==> config.mk <==
export PLATFORM = asap7
export DESIGN_NAME = calculate_1_issue
export DESIGN_NICKNAME = d
export VERILOG_FILES = /design/src/rtl/calculate_1_issue.sv
export SDC_FILE = /design/constraint.sdc
export NUM_CORES = 1
export LEC_CHECK = 0
export ABC_AREA = 0
export BUFFER_PORTS_ARGS = -buffer_cell BUFx4_ASAP7_75t_R
export CAP_MARGIN = 40
export CORE_ASPECT_RATIO = 0.8
export CORE_MARGIN = 1
export CORE_UTILIZATION = 58
export CORNER = BC
export DETAILED_ROUTE_END_ITERATION = 10
export PLACE_DENSITY_LB_ADDON = 0.3
export SLEW_MARGIN = 20
export SYNTH_ARGS = -nofsm -noshare
export SYNTH_HDL_FRONTEND = slang
export SYNTH_SLANG_ARGS = --single-unit
==> constraint.sdc <==
# times in ps, capacitances in fF
create_clock -name ap_clk -period 550 [get_ports ap_clk]
set_input_delay 55 -clock ap_clk [delete_from_list [all_inputs] [get_ports ap_clk]]
set_output_delay 55 -clock ap_clk [all_outputs]
set_load 10 [all_outputs]
==> src/rtl/calculate_1_issue.sv <==
// Issue/collect stage for the calculate_1 core: holds operands for the core,
// runs the ap_start/ap_ready/ap_done handshake and queues tagged results.
module calculate_1_issue #(
    parameter int DATA_W  = 32,
    parameter int DEPTH   = 2,
    parameter int TIMEOUT = 1024
) (
    input  logic              ap_clk,
    input  logic              ap_rst,
    input  logic              in_valid,
    output logic              in_ready,
    input  logic [DATA_W-1:0] in_a,
    input  logic [DATA_W-1:0] in_b,
    output logic              core_start,
    output logic [DATA_W-1:0] core_a,
    output logic [DATA_W-1:0] core_b,
    input  logic              core_ready,
    input  logic              core_done,
    input  logic              core_idle,
    input  logic [DATA_W-1:0] core_return,
    output logic              out_valid,
    input  logic              out_ready,
    output logic [DATA_W-1:0] out_data,
    output logic              out_err,
    output logic              busy,
    output logic              err_timeout,
    output logic [15:0]       op_count
);

    localparam int PTR_W = $clog2(DEPTH);
    localparam int CNT_W = $clog2(DEPTH + 1);
    localparam int WD_W  = $clog2(TIMEOUT);
    localparam logic [WD_W-1:0]  WD_LAST = WD_W'(TIMEOUT - 1);
    localparam logic [CNT_W-1:0] FULL    = CNT_W'(DEPTH);

    typedef enum logic [1:0] {S_IDLE, S_START, S_WAIT, S_DRAIN} state_t;

    state_t              state_q, state_d;
    logic [WD_W-1:0]     wd_q, wd_d;
    logic [DATA_W-1:0]   a_q, b_q;
    logic                err_q;
    logic [15:0]         op_q;

    logic [DATA_W-1:0]   data_q [DEPTH];
    logic                errf_q [DEPTH];
    logic [PTR_W-1:0]    wr_ptr_q, rd_ptr_q;
    logic [CNT_W-1:0]    count_q;

    logic                accept, push, push_err, pop;
    logic [DATA_W-1:0]   push_data;

    // Accepting only with a free slot guarantees the eventual push cannot overflow.
    assign in_ready = ~ap_rst & (state_q == S_IDLE) & core_idle & (count_q < FULL);
    assign accept   = in_valid & in_ready;

    assign out_valid = (count_q != '0);
    assign pop       = out_valid & out_ready;
    assign out_data  = data_q[rd_ptr_q];
    assign out_err   = errf_q[rd_ptr_q];

    assign core_a      = a_q;
    assign core_b      = b_q;
    assign busy        = (state_q != S_IDLE);
    assign err_timeout = err_q;
    assign op_count    = op_q;

    always_comb begin
        // NOTE: every output of this block gets a default first, so no path can infer a latch.
        state_d    = state_q;
        wd_d       = wd_q;
        push       = 1'b0;
        push_err   = 1'b0;
        push_data  = '0;
        core_start = 1'b0;
        case (state_q)
            S_IDLE: begin
                if (accept) begin
                    state_d = S_START;
                    wd_d    = '0;
                end
            end
            S_START: begin
                core_start = 1'b1;
                wd_d       = wd_q + 1'b1;
                if (core_ready && core_done) begin
                    push      = 1'b1;
                    push_data = core_return;
                    state_d   = S_IDLE;
                end else if (wd_q == WD_LAST) begin
                    push     = 1'b1;
                    push_err = 1'b1;
                    state_d  = S_DRAIN;
                end else if (core_ready) begin
                    state_d = S_WAIT;
                end
            end
            S_WAIT: begin
                wd_d = wd_q + 1'b1;
                // A done arriving on the last watchdog cycle still counts as a good result.
                if (core_done) begin
                    push      = 1'b1;
                    push_data = core_return;
                    state_d   = S_IDLE;
                end else if (wd_q == WD_LAST) begin
                    push     = 1'b1;
                    push_err = 1'b1;
                    state_d  = S_DRAIN;
                end
            end
            S_DRAIN: begin
                if (core_idle) state_d = S_IDLE;
            end
            default: state_d = S_IDLE;
        endcase
    end

    // NOTE: sequential state uses non-blocking assignments so all registers update together.
    always_ff @(posedge ap_clk) begin
        if (ap_rst) begin
            state_q <= S_IDLE;
            wd_q    <= '0;
            a_q     <= '0;
            b_q     <= '0;
            err_q   <= 1'b0;
            op_q    <= '0;
        end else begin
            state_q <= state_d;
            wd_q    <= wd_d;
            if (accept) begin
                a_q <= in_a;
                b_q <= in_b;
            end
            if (push && push_err) err_q <= 1'b1;
            if (push) op_q <= op_q + 16'd1;
        end
    end

    // NOTE: the FIFO storage is reset because the head drives out_data/out_err directly.
    always_ff @(posedge ap_clk) begin
        if (ap_rst) begin
            for (int i = 0; i < DEPTH; i++) begin
                data_q[i] <= '0;
                errf_q[i] <= 1'b0;
            end
            wr_ptr_q <= '0;
            rd_ptr_q <= '0;
            count_q  <= '0;
        end else begin
            if (push) begin
                data_q[wr_ptr_q] <= push_data;
                errf_q[wr_ptr_q] <= push_err;
                wr_ptr_q         <= wr_ptr_q + 1'b1;
            end
            if (pop) rd_ptr_q <= rd_ptr_q + 1'b1;
            case ({push, pop})
                2'b10:   count_q <= count_q + 1'b1;
                2'b01:   count_q <= count_q - 1'b1;
                default: count_q <= count_q;
            endcase
        end
    end

endmodule

==> key figures, run 1 <==
Floorplanning
  – Die area: 249 µm²
  – CORE AREA: 186 µm²
  – I/O pin count: 221
  – Standard-cell rows: 45
  – Die span in x: between 15 and 20 µm
  – Die Y: around 14 µm
  – Starting Density: around three fifths

STA
  – Sum of negative setup slack: 0 ps
  – Max-slew violations: 0
  – Min Tclk post-route: about 310 ps
  – Final hold vios: 0
  – Fin crit share: between 50% and 60%
  – Rel. slew slack: 10.6%
  – Worst-Margin Slew: roughly 290 ps
  – RSZ-0062 raised after global routing: false
  – Final Setup Violations: 0
  – FMAX: around 3200 MHz
  – Clock Skew: 3.58 ps

Worst setup path
  – Data arrival time of the worst path: between 300 and 400 ps
  – R2R depth: 5
  – CP Launch Type: register
  – CP Launch Point: state_q[1]$_SDFFE_PP0P_
  – Crit path to: data_q[0][5]$_SDFFCE_PN0P_
  – Crit path kind: reg2reg
  – R2R setup slack: roughly 240 ps
  – CP endpoint kind: register
  – Crit Path Max Fanout: 33
  – RR Endpoint: data_q[0][5]$_SDFFCE_PN0P_
  – Worst Path Required: ~610 ps
  – Startpoint of the worst register-to-register path: state_q[1]$_SDFFE_PP0P_

CTS
  – Worst-Skew Late Latency: roughly 62 ps
  – CTS tree: done
  – CTS resizes: 0
  – # H-tree levels: 4
  – Clock transition at path regs: roughly 13 ps
  – CTS sink count: between 150 and 200
  – Hold buffers post-CTS: 0
  – CTS Buf Count: 17
  – CTS Buffer Depth: 2
  – CTS Root Cell: BUFx4
  – Post-CTS Setup Repair Bufs: 0

GRT
  – GRT Overall Usage: around a tenth
  – Grt ovf: 0
  – Vias in the first global route: about 7300
  – Global-route wire length before repair: about 3400 µm
  – Largest net degree at the start of global routing: about 110

Yosys
  – Yosys reg bits: 164
  – Largest cells by area after synthesis: DFFHQNx1 (43%), NAND2x1 (8.5%), INVx1 (7.6%)
  – Post-synth top cells: INVx1 (192), DFFHQNx1 (164), NAND2x1 (107)
  – Adder-Cell Fraction of Synth Area: 0%
  – Mapped Avg Cell Area: ~0.12 µm²
  – Post-synthesis compound-gate area fraction: 21.3%
  – Synth Flop Type: DFFHQNx1
  – Register area share after synthesis: a little over two fifths
  – Largest family of logic cells by synthesized area: simple AND/OR/NAND/NOR gates
  – Post-synthesis xor/xnor area fraction: under 10%
  – Cells after Synth: between 800 and 900
  – Post-synth cell types: 34
  – Synth top area share: between 40% and 50%
  – FFs w/ async S/R, synth: 0%
  – Cell taking the most area after synthesis: DFFHQNx1
  – Yosys warns: 1
  – Mapped Nets: ~1000
  – Simple-gate area share of the yosys netlist: about 22%
  – Post-Syn Area: roughly 110 µm²
  – Count leader, synth: INVx1

Run status
  – Status: complete, no violations

Detailed routing
  – DR vias: 7874
  – 1st-pass router iterations: 4
  – Final wirelength: 2130 µm
  – Via/cell ratio: ~6.7
  – Initial DRC Count: between 150 and 200
  – Post-DRT Antenna Nets: 0
  – DRC viols: 0
  – WL/cell: between 1.5 and 2 µm

Finish
  – Fin nets: ~1200
  – Reg area: between 40 and 50 µm²
  – ANT cells: 0
  – Area delta synth->final: 25.1%
  – Area of the multi-input gates: slightly below 50 µm²
  – FILL cells: around 990
  – Share of layout cells above drive strength 1: between 40% and 50%
  – Fin area: approximately 140 µm²

Power
  – Leakage: between 0.09 and 0.1 µW
  – Max VDD drop: between 4000 and 5000 µV
  – Power Density: ~9000 mW/mm²

Min path
  – Hold Path Class: in2reg

Placement
  – IO Port Bufs: 220
  – Placed Area: roughly 130 µm²
  – GP Congestion: approximately 0.56
  – Post-DP HPWL: roughly 1500 µm

Flow run
  – MaxCap Viol Count: 0
layout make-up:
type,instances,area share (%)
well taps,90,1.91
clock inverters,3,0.180
repair buffers,228,17.4
multi-input cells,468,35.4
inverters,192,6.11
clock buffers,26,4.22
flip-flops and latches,164,34.8
registers in the layout (all words and copies together), names as in the netlist, named ones only:
name         cells
state_q          2
data_q          64
count_q          2
errf_q           2
wd_q            10
err_timeout      1
core_a          32
core_b          32
rd_ptr_q         1
wr_ptr_q         1
op_count        16
layout by cell type (no fill, tap or decap), drive strengths merged, types with 3 or more instances in the layout:
cell      n
BUF     254
INV     195
DFFHQN  164
NAND2   107
OA211    68
OAI21    48
OR4      40
OR2      40
OA21     39
AO32     32
OR3      20
AND2     13
AND3     13
XNOR2     8
NOR2      6
AO21      6
AND4      4
OR5       4
OA31      3
NOR3      3
AOI21     3
AND5      3
metrics by stage:
stage / instances / worst slack [ps] / hold slack [ps] / total power, µW / util (%)
final: 1171 / 239 / 12.8 / 1230 / 73.8
after floorplan: 891 / 322 / 37.0 / 694 / -
after global placement: 1137 / 215 / 38.7 / 770 / 69.9
after CTS: 1170 / 245 / 11.8 / 1240 / 73.7
after global routing: 1171 / 227 / 9.01 / 1260 / 73.8
after detailed placement: 1141 / 218 / 39.8 / 773 / 70.5
worst min-delay path by stage:
stage / start / to / slack [ps] / cells after the start
floorplan: op_count[12]$_SDFFE_PP0P_ / op_count[12]$_SDFFE_PP0P_ / 37 / 1
global placement: op_count[12]$_SDFFE_PP0P_ / op_count[12]$_SDFFE_PP0P_ / 39 / 1
detailed placement: op_count[4]$_SDFFE_PP0P_ / op_count[4]$_SDFFE_PP0P_ / 40 / 1
CTS: core_return[16] / data_q[0][16]$_SDFFCE_PN0P_ / 12 / 2
global route: core_return[25] / data_q[0][25]$_SDFFCE_PN0P_ / 9 / 2
finish: core_return[16] / data_q[0][16]$_SDFFCE_PN0P_ / 13 / 2
critical path, stage by stage, from the launching register on:
cell,delay (ps)
DFFHQNx1,72
XNOR2x2,41
OR4x1,27
OA31x2,55
OA21x2,55
AO32x1,38
power breakdown:
part / internal (µW) / total, µW / switching (µW)
clock network: 302 / 472 / 170
registers: 475 / 491 / 16.0
logic: 116 / 270 / 154
per-layer routing:
metal	vias to the layer above	track usage [%]	routed length [µm]	share of wire [%]
M1	3271	-	-	-
M2	3987	24.2	812	38
M3	467	18.5	956	45
M4	149	4.27	234	11
M5	0	4.10	122	5.7
M6	0	0	0	0
M7	-	0	0	0
kinds of logic after synthesis:
family / Yosys count
flip-flops: 164
AO/OA/AOI/OAI: 203
AND/OR/NAND/NOR: 255
buffers and inverters: 259
XOR/XNOR: 10
(Power assumes the default switching activity.)
==> inputs of run 2 (changes only) <==
--- a/config.mk
+++ b/config.mk
@@ -10,7 +10,7 @@
 export CAP_MARGIN = 40
 export CORE_ASPECT_RATIO = 0.8
 export CORE_MARGIN = 1
-export CORE_UTILIZATION = 58
+export CORE_UTILIZATION = 54
 export CORNER = BC
 export DETAILED_ROUTE_END_ITERATION = 10
 export PLACE_DENSITY_LB_ADDON = 0.3
==> constraint.sdc (replaced) <==
# times in ps, capacitances in fF
create_clock -name ap_clk -period 310 [get_ports ap_clk]
set_input_delay 31 -clock ap_clk [delete_from_list [all_inputs] [get_ports ap_clk]]
set_output_delay 31 -clock ap_clk [all_outputs]
set_load 10 [all_outputs]
==> run 2 against run 1 <==
Compared with the run above: total power is 78% higher; cell count grew 12%; critical path depth is 1 lower; count of clock-buffer cells in the layout fell by 2; sequential share of layout area is 2.4 points lower; flip-flop and latch count unchanged; first-iteration DRC count down 22%; worst setup slack got worse by 220 ps; largest cell class unchanged; largest power group unchanged.
==> key figures, run 2 (same netlist as run 1, synthesis figures left out) <==
Run status
  – Status: complete, no violations

Worst setup path
  – R2R setup slack: 51 ps (-188 ps)
  – Crit path to: out_data[6]
  – Data arrival time of the worst path: 257 ps (-113 ps)
  – Startpoint of the worst register-to-register path: wd_q[0]$_SDFFE_PP0P_
  – CP peak stage delay: 42 ps (-30 ps)
  – R2R depth: 6 (+1)
  – CP endpoint kind: output pin
  – RR Endpoint: op_count[12]$_SDFFE_PP0P_
  – Worst Path Required: 279 ps (-329 ps)
  – CP max-delay cell: DFFHQNx2
  – Crit Path Max Fanout: 66 (+100%)
  – Crit path kind: reg2out
  – Worst-path cell chain: BUFx6f -> NAND2x1 -> OA21x2 -> BUFx4
  – CP Launch Type: register

CTS
  – CTS Buf Count: 17 (unchanged)
  – CTS resizes: 0 (unchanged)
  – CTS Root Cell: BUFx4
  – Clock transition at path regs: 13 ps (about the same)
  – Post-CTS Setup Repair Bufs: 0 (unchanged)
  – # H-tree levels: 4 (unchanged)
  – CTS tree: done
  – Worst-Skew Late Latency: 66 ps (+4 ps)
  – CTS sink count: 164 (unchanged)
  – CTS Buffer Depth: 2 (unchanged)

Detailed routing
  – Final wirelength: 2370 µm (+11%)
  – WL/cell: 1.80 µm (-0.93%)
  – DRC viols: 0 (unchanged)
  – 1st-pass router iterations: 3 (-1)
  – Initial DRC Count: 135 (-22%)
  – Post-DRT Antenna Nets: 0 (unchanged)
  – DR vias: 8729 (+11%)
  – Via/cell ratio: 6.63 (-1.4%)

Finish
  – Max reg flops: 64 (unchanged)
  – Most common cell after layout, fill and taps aside: BUFx4
  – Fin nets: 1315 (+12%)
  – Largest Register: data_q
  – Share of layout cells above drive strength 1: 47.4% (+7.0 points)
  – Area delta synth->final: 34.3%
  – ANT cells: 0 (unchanged)
  – Commonest cells after routing, fill and taps aside: BUFx4 (221), INVx1 (192), DFFHQNx1 (163), BUFx2 (132), NAND2x1 (107)

STA
  – Min Tclk post-route: between 200 and 300 ps
  – Max-slew violations: 0 (unchanged)
  – RSZ-0062 raised after global routing: false
  – Rel. slew slack: 45.1% (+34 points)
  – Worst-Margin Slew: 176 ps (-110 ps)
  – Final Setup Violations: 0 (unchanged)
  – Fin crit share: roughly 93%
  – FMAX: between 3000 and 4000 MHz
  – Clock Skew: 8.90 ps (+5.31 ps)
  – Final hold vios: 0 (unchanged)
  – Setup WS post-layout: 22.5 ps (-216 ps)
  – Sum of negative setup slack: 0 ps (unchanged)

Placement
  – IO Port Bufs: 220 (unchanged)
  – Post-DP HPWL: 1540 µm (+3.2%)
  – Pre-CTS setup slack: 56.5 ps (-161 ps)
  – GP Congestion: 0.565 (+1.1%)

GRT
  – GRT Overall Usage: 10.7% (+0.35 points)
  – Vias in the first global route: 8087 (+10%)
  – Largest net degree at the start of global routing: 78 (-28%)
  – Grt ovf: 0 (unchanged)
  – Global-route wire length before repair: 3760 µm (+9.7%)

Floorplanning
  – CORE AREA: 198 µm² (+6.2%)
  – Die Y: 14.8 µm (+3.1%)
  – Standard-cell rows: 46 (+2.2%)
  – Die area: 265 µm² (+6.4%)
  – Die span in x: 18.0 µm (+3.2%)
  – I/O pin count: 221 (unchanged)
  – Starting Density: 55.6% (-3.4 points)

Flow run
  – MaxCap Viol Count: 0 (unchanged)

Power
  – Power Density: 14900 mW/mm² (+66%)
  – Max VDD drop: 7300 µV (+73%)
  – Leakage: 0.0987 µW (+5.7%)

Min path
  – Hold Path Class: in2reg
run 2: cell types whose count changed in the layout (fill, tap and decap cells not counted):
cell and change:
BUFx6f +5, BUFx4f +1, BUFx12 -3, INVx3 +1, INVx6 +1, BUFx2 +131
INVx5 +2, BUFx16f -1, BUFx10 -2, BUFx3 +8
run 2: worst min path at each step:
stage / cells past startpoint / startpoint / to / slack [ps]
after global placement: 1 / op_count[12]$_SDFFE_PP0P_ / op_count[12]$_SDFFE_PP0P_ / 39
after global routing: 3 / in_a[0] / core_a[0]$_SDFFE_PP0P_ / 0.6
after detailed placement: 1 / op_count[12]$_SDFFE_PP0P_ / op_count[12]$_SDFFE_PP0P_ / 39
after floorplan: 2 / out_ready / count_q[1]$_SDFFE_PP0P_ / 36
after CTS: 3 / core_return[6] / data_q[0][6]$_SDFFCE_PN0P_ / 0.09
final: 5 / core_return[30] / data_q[1][30]$_SDFFCE_PN0P_ / 3
run 2: critical path: cells and delay by family (launching register included):
family | cells | cell delay, ps
flops | 1 | 42
buf+inv | 2 | 48
simple gates | 1 | 26
compound gates | 1 | 20
run 2: layout make-up:
type | count | area [µm²]
clock buffer | 24 | 5.22
tap | 92 | 2.68
fill | 942 | 50.2
inverter | 192 | 8.40
multi-input combinational | 468 | 48.7
clock inverter | 7 | 0.642
sequential | 164 | 47.8
timing repair buffer | 369 | 34.2
run 2: timing repair:
item                                    CTS  global route
endpoints found under the hold margin   129            10
hold buffers                            121            10
endpoints found under the setup margin    0             0
run 2: per-stage QoR:
| step | hold slack (ps) | total power, µW | instance area (µm²) | utilization (%) | instances |
|---|---|---|---|---|---|
| after detailed placement | 39.1 | 1370 | 132 | 66.7 | 1153 |
| final | 2.69 | 2200 | 148 | 74.6 | 1316 |
| after floorplan | 35.8 | 1230 | 110 | - | 891 |
| after CTS | 0.0912 | 2200 | 147 | 74.1 | 1305 |
| after global placement | 39.2 | 1370 | 132 | 66.7 | 1153 |
| after global routing | 0.581 | 2240 | 148 | 74.6 | 1316 |
run 2: metal layers:
layer  vias up  track usage [%]  routed length [µm]
M7           -                0                   0
M6           0                0                   0
M5           0             3.84                 130
M4         156             3.81                 238
M3         536             20.8                1120
M2        4482             23.9                 878
M1        3555                -                   -
run 2: report_power, final:
part / internal (µW) / total (µW) / switching, µW / leakage [µW]
registers: 841 / 862 / 20.8 / 0.0270
clock network: 490 / 813 / 323 / 0.00551
logic: 229 / 521 / 292 / 0.0662
==> inputs of run 3 (changes only) <==
--- a/config.mk
+++ b/config.mk
@@ -5,7 +5,7 @@
 export SDC_FILE = /design/constraint.sdc
 export NUM_CORES = 1
 export LEC_CHECK = 0
-export ABC_AREA = 0
+export ABC_AREA = 1
 export BUFFER_PORTS_ARGS = -buffer_cell BUFx4_ASAP7_75t_R
 export CAP_MARGIN = 40
 export CORE_ASPECT_RATIO = 0.8
==> run 3 against run 2 <==
Compared with the run above: count of clock-buffer cells in the layout is 6 lower; worst setup slack improved by 24 ps; core utilization fell by 0.43 points; via count is 7.2% lower; global-route usage is 0.23 points lower; cell count shrank 2.2%; critical path depth is 1 higher; critical path type is now reg2reg; highest routed layer unchanged.
==> key figures, run 3 <==
Run status
  – Status: complete, no violations

STA
  – Final hold vios: 0 (unchanged)
  – FMAX: 3800 MHz (+9.1%)
  – Final Setup Violations: 0 (unchanged)
  – Fin crit share: 85.0% (-7.8 points)
  – Min Tclk post-route: 263 ps (-24.0 ps)
  – Max-slew violations: 0 (unchanged)
  – Sum of negative setup slack: 0 ps (unchanged)
  – Worst-Margin Slew: 195 ps (+19.5 ps)
  – Clock Skew: 3.77 ps (-5.12 ps)
  – Rel. slew slack: 39.0% (-6.1 points)
  – RSZ-0062 raised after global routing: false

Finish
  – Fin nets: 1285 (-2.3%)
  – Largest Register: data_q
  – FILL cells: 894 (-5.1%)
  – Max reg flops: 64 (unchanged)
  – ANT cells: 0 (unchanged)
  – Share of layout cells above drive strength 1: 42.3% (-5.0 points)
  – Commonest cells after routing, fill and taps aside: BUFx4 (221), INVx1 (172), DFFHQNx1 (163), NAND2x1 (129), BUFx2 (106)
  – Layout Cells excl Fill: 1287 (-2.2%)
  – Most common cell after layout, fill and taps aside: BUFx4
  – Area delta synth->final: 34.0%

Worst setup path
  – Crit path kind: reg2reg
  – CP endpoint kind: register
  – Startpoint of the worst register-to-register path: state_q[0]$_SDFFE_PP0P_
  – Crit Path Max Fanout: 75 (+14%)
  – Crit path top cell by count: NAND2x1
  – Worst Path Required: 362 ps (+83 ps)
  – CP max-delay cell: DFFHQNx1
  – R2R setup slack: 47 ps (-4 ps)
  – Data arrival time of the worst path: 315 ps (+59 ps)
  – Worst-path cell chain: NAND2x1 -> OR4x2 -> BUFx6f -> NAND2x1 -> OA211x2
  – CP Launch Type: register
  – WP buf/inv: 1 (-1)
  – CP delay by family, top: simple AND/OR/NAND/NOR gates
  – RR Endpoint: core_b[19]$_SDFFE_PP0P_
  – R2R depth: 5 (-1)
  – CP peak stage delay: 54 ps (+12 ps)

Yosys
  – Register area share after synthesis: 44.0% (+0.48 points)
  – Cells after Synth: 871 (-2.2%)
  – FFs w/ async S/R, synth: 0% (unchanged)
  – Post-Syn Area: 109 µm² (-1.1%)
  – Mapped Avg Cell Area: 0.125 µm² (+1.2%)
  – Yosys reg bits: 164 (unchanged)
  – Cell taking the most area after synthesis: DFFHQNx1
  – Count leader, synth: INVx1
  – Mapped Nets: 974 (-2.0%)
  – Post-synth top cells: INVx1 (172), DFFHQNx1 (164), NAND2x1 (129)
  – Largest cells by area after synthesis: DFFHQNx1 (44%), NAND2x1 (10%), INVx1 (6.9%)
  – Synth Flop Type: DFFHQNx1
  – Synth top area share: 44.0% (+0.48 points)
  – Post-synth cell types: 25 (-26%)
  – Yosys warns: 1 (unchanged)

Power
  – Leakage: 0.0941 µW (-4.7%)
  – Tot Pwr: 2640 µW (+20%)
  – Power Density: 18100 mW/mm² (+22%)
  – Max VDD drop: 9320 µV (+28%)

Min path
  – Hold Path Class: in2reg
  – Hold path depth: 3 (-2)
  – Worst hold start: in_a[21]
  – Hold EP: core_a[21]$_SDFFE_PP0P_

Floorplanning
  – Die span in x: 17.9 µm (-0.48%)
  – Die area: 263 µm² (-0.96%)
  – CORE AREA: 197 µm² (-0.68%)
  – Die Y: 14.7 µm (-0.47%)
  – Standard-cell rows: 46 (unchanged)
  – Starting Density: 55.4% (-0.23 points)
  – I/O pin count: 221 (unchanged)

Placement
  – IO Port Bufs: 220 (unchanged)
  – Placed cells: 1149 (-0.35%)
  – GP Congestion: 0.570 (+0.99%)
  – Post-DP HPWL: 1550 µm (+0.35%)

Detailed routing
  – M4 Wirelength: 203 µm (-15%)
  – Final wirelength: 2230 µm (-5.8%)
  – DRC viols: 0 (unchanged)
  – DR vias: 8102 (-7.2%)
  – M2 wire length: 865 µm (-1.5%)
  – WL/cell: 1.73 µm (-3.7%)
  – DR WL M3: 1030 µm (-7.8%)
  – Post-DRT Antenna Nets: 0 (unchanged)
  – Initial DRC Count: 226 (+67%)
  – 1st-pass router iterations: 3 (unchanged)
  – Via/cell ratio: 6.30 (-5.1%)

Flow run
  – MaxCap Viol Count: 0 (unchanged)

CTS
  – Worst-Skew Late Latency: 63 ps (-4 ps)
  – Clock transition at path regs: 17 ps (+4 ps)
  – # H-tree levels: 4 (unchanged)
  – CTS Buffer Depth: 2 (unchanged)
  – CTS tree: done
  – CTS Root Cell: BUFx4
  – CTS resizes: 0 (unchanged)
  – CTS sink count: 164 (unchanged)
  – CTS Buf Count: 17 (unchanged)

GRT
  – Vias in the first global route: 7737 (-4.3%)
  – Grt ovf: 0 (unchanged)
  – GRT Overall Usage: 10.5% (-0.23 points)
  – Global-route wire length before repair: 3610 µm (-3.9%)
  – Largest net degree at the start of global routing: 78 (unchanged)
## run 3: layout make-up
class                           instances  area, µm²  area share (%)
Clock buffer                           18       3.81            2.61
Clock inverter                         14       2.67            1.83
Inverter                              173       7.60            5.21
Multi-Input combinational cell        484       49.2            33.8
Sequential cell                       164       47.8            32.8
Tap cell                               92       2.68            1.84
Timing Repair Buffer                  342       32.0            21.9
## run 3: cell families (layout without fill, tap and decap cells)
group | count (synthesis) | after routing | synth area share [%]
buf+inv | 223 | 547 | 10.8
xor+xnor | 2 | 2 | 0.295
simple gates | 270 | 270 | 22.8
compound gates | 212 | 212 | 22.1
flops | 164 | 164 | 44.0
## run 3: how the worst max path moves through the flow
| stage | end | slack, ps | depth (start not counted) | start |
|---|---|---|---|---|
| final | core_b[19]$_SDFFE_PP0P_ | 47 | 5 | state_q[0]$_SDFFE_PP0P_ |
| after CTS | data_q[1][3]$_SDFFCE_PN0P_ | 57 | 8 | wd_q[0]$_SDFFE_PP0P_ |
| after global placement | data_q[1][8]$_SDFFCE_PN0P_ | 60 | 8 | wd_q[0]$_SDFFE_PP0P_ |
| after detailed placement | data_q[1][8]$_SDFFCE_PN0P_ | 56 | 8 | wd_q[0]$_SDFFE_PP0P_ |
| after global routing | data_q[1][23]$_SDFFCE_PN0P_ | 43 | 8 | wd_q[0]$_SDFFE_PP0P_ |
| after floorplan | data_q[1][10]$_SDFFCE_PN0P_ | 66 | 8 | state_q[0]$_SDFFE_PP0P_ |
## run 3: repair_timing
item / CTS / global route
hold buffers: 96 / 10
setup buffers: 0 / 0
endpoints found under the hold margin: 115 / 11
## run 3: worst reg2reg max path: stages, from the launching register on
cell	delay [ps]
DFFHQNx1	54
NAND2x1	16
OR4x2	45
BUFx6f	29
NAND2x1	86
OA211x2	23
## run 3: where the power goes
| part | internal (µW) | total (µW) | switching [µW] |
|---|---|---|---|
| combinational | 358 | 907 | 549 |
| sequential | 911 | 968 | 56.6 |
| clock | 388 | 761 | 372 |
## run 3: metrics by stage
step,hold slack (ps),cell area (µm²),util (%),setup slack (ps)
CTS,0.218,145,73.8,56.6
global placement,34.0,132,67.0,60.2
finish,3.03,146,74.2,46.5
floorplan,33.3,109,-,66.2
global route,0.174,146,74.2,43.2
detailed placement,34.2,132,67.0,55.7
## run 3: per-layer routing
metal,track usage [%],part of all wire (%),up-vias
M2,23.7,39,4113
M5,3.73,5.7,0
M1,-,-,3360
M7,0,0,-
M6,0,0,0
M4,3.77,9.1,157
M3,20.2,46,472
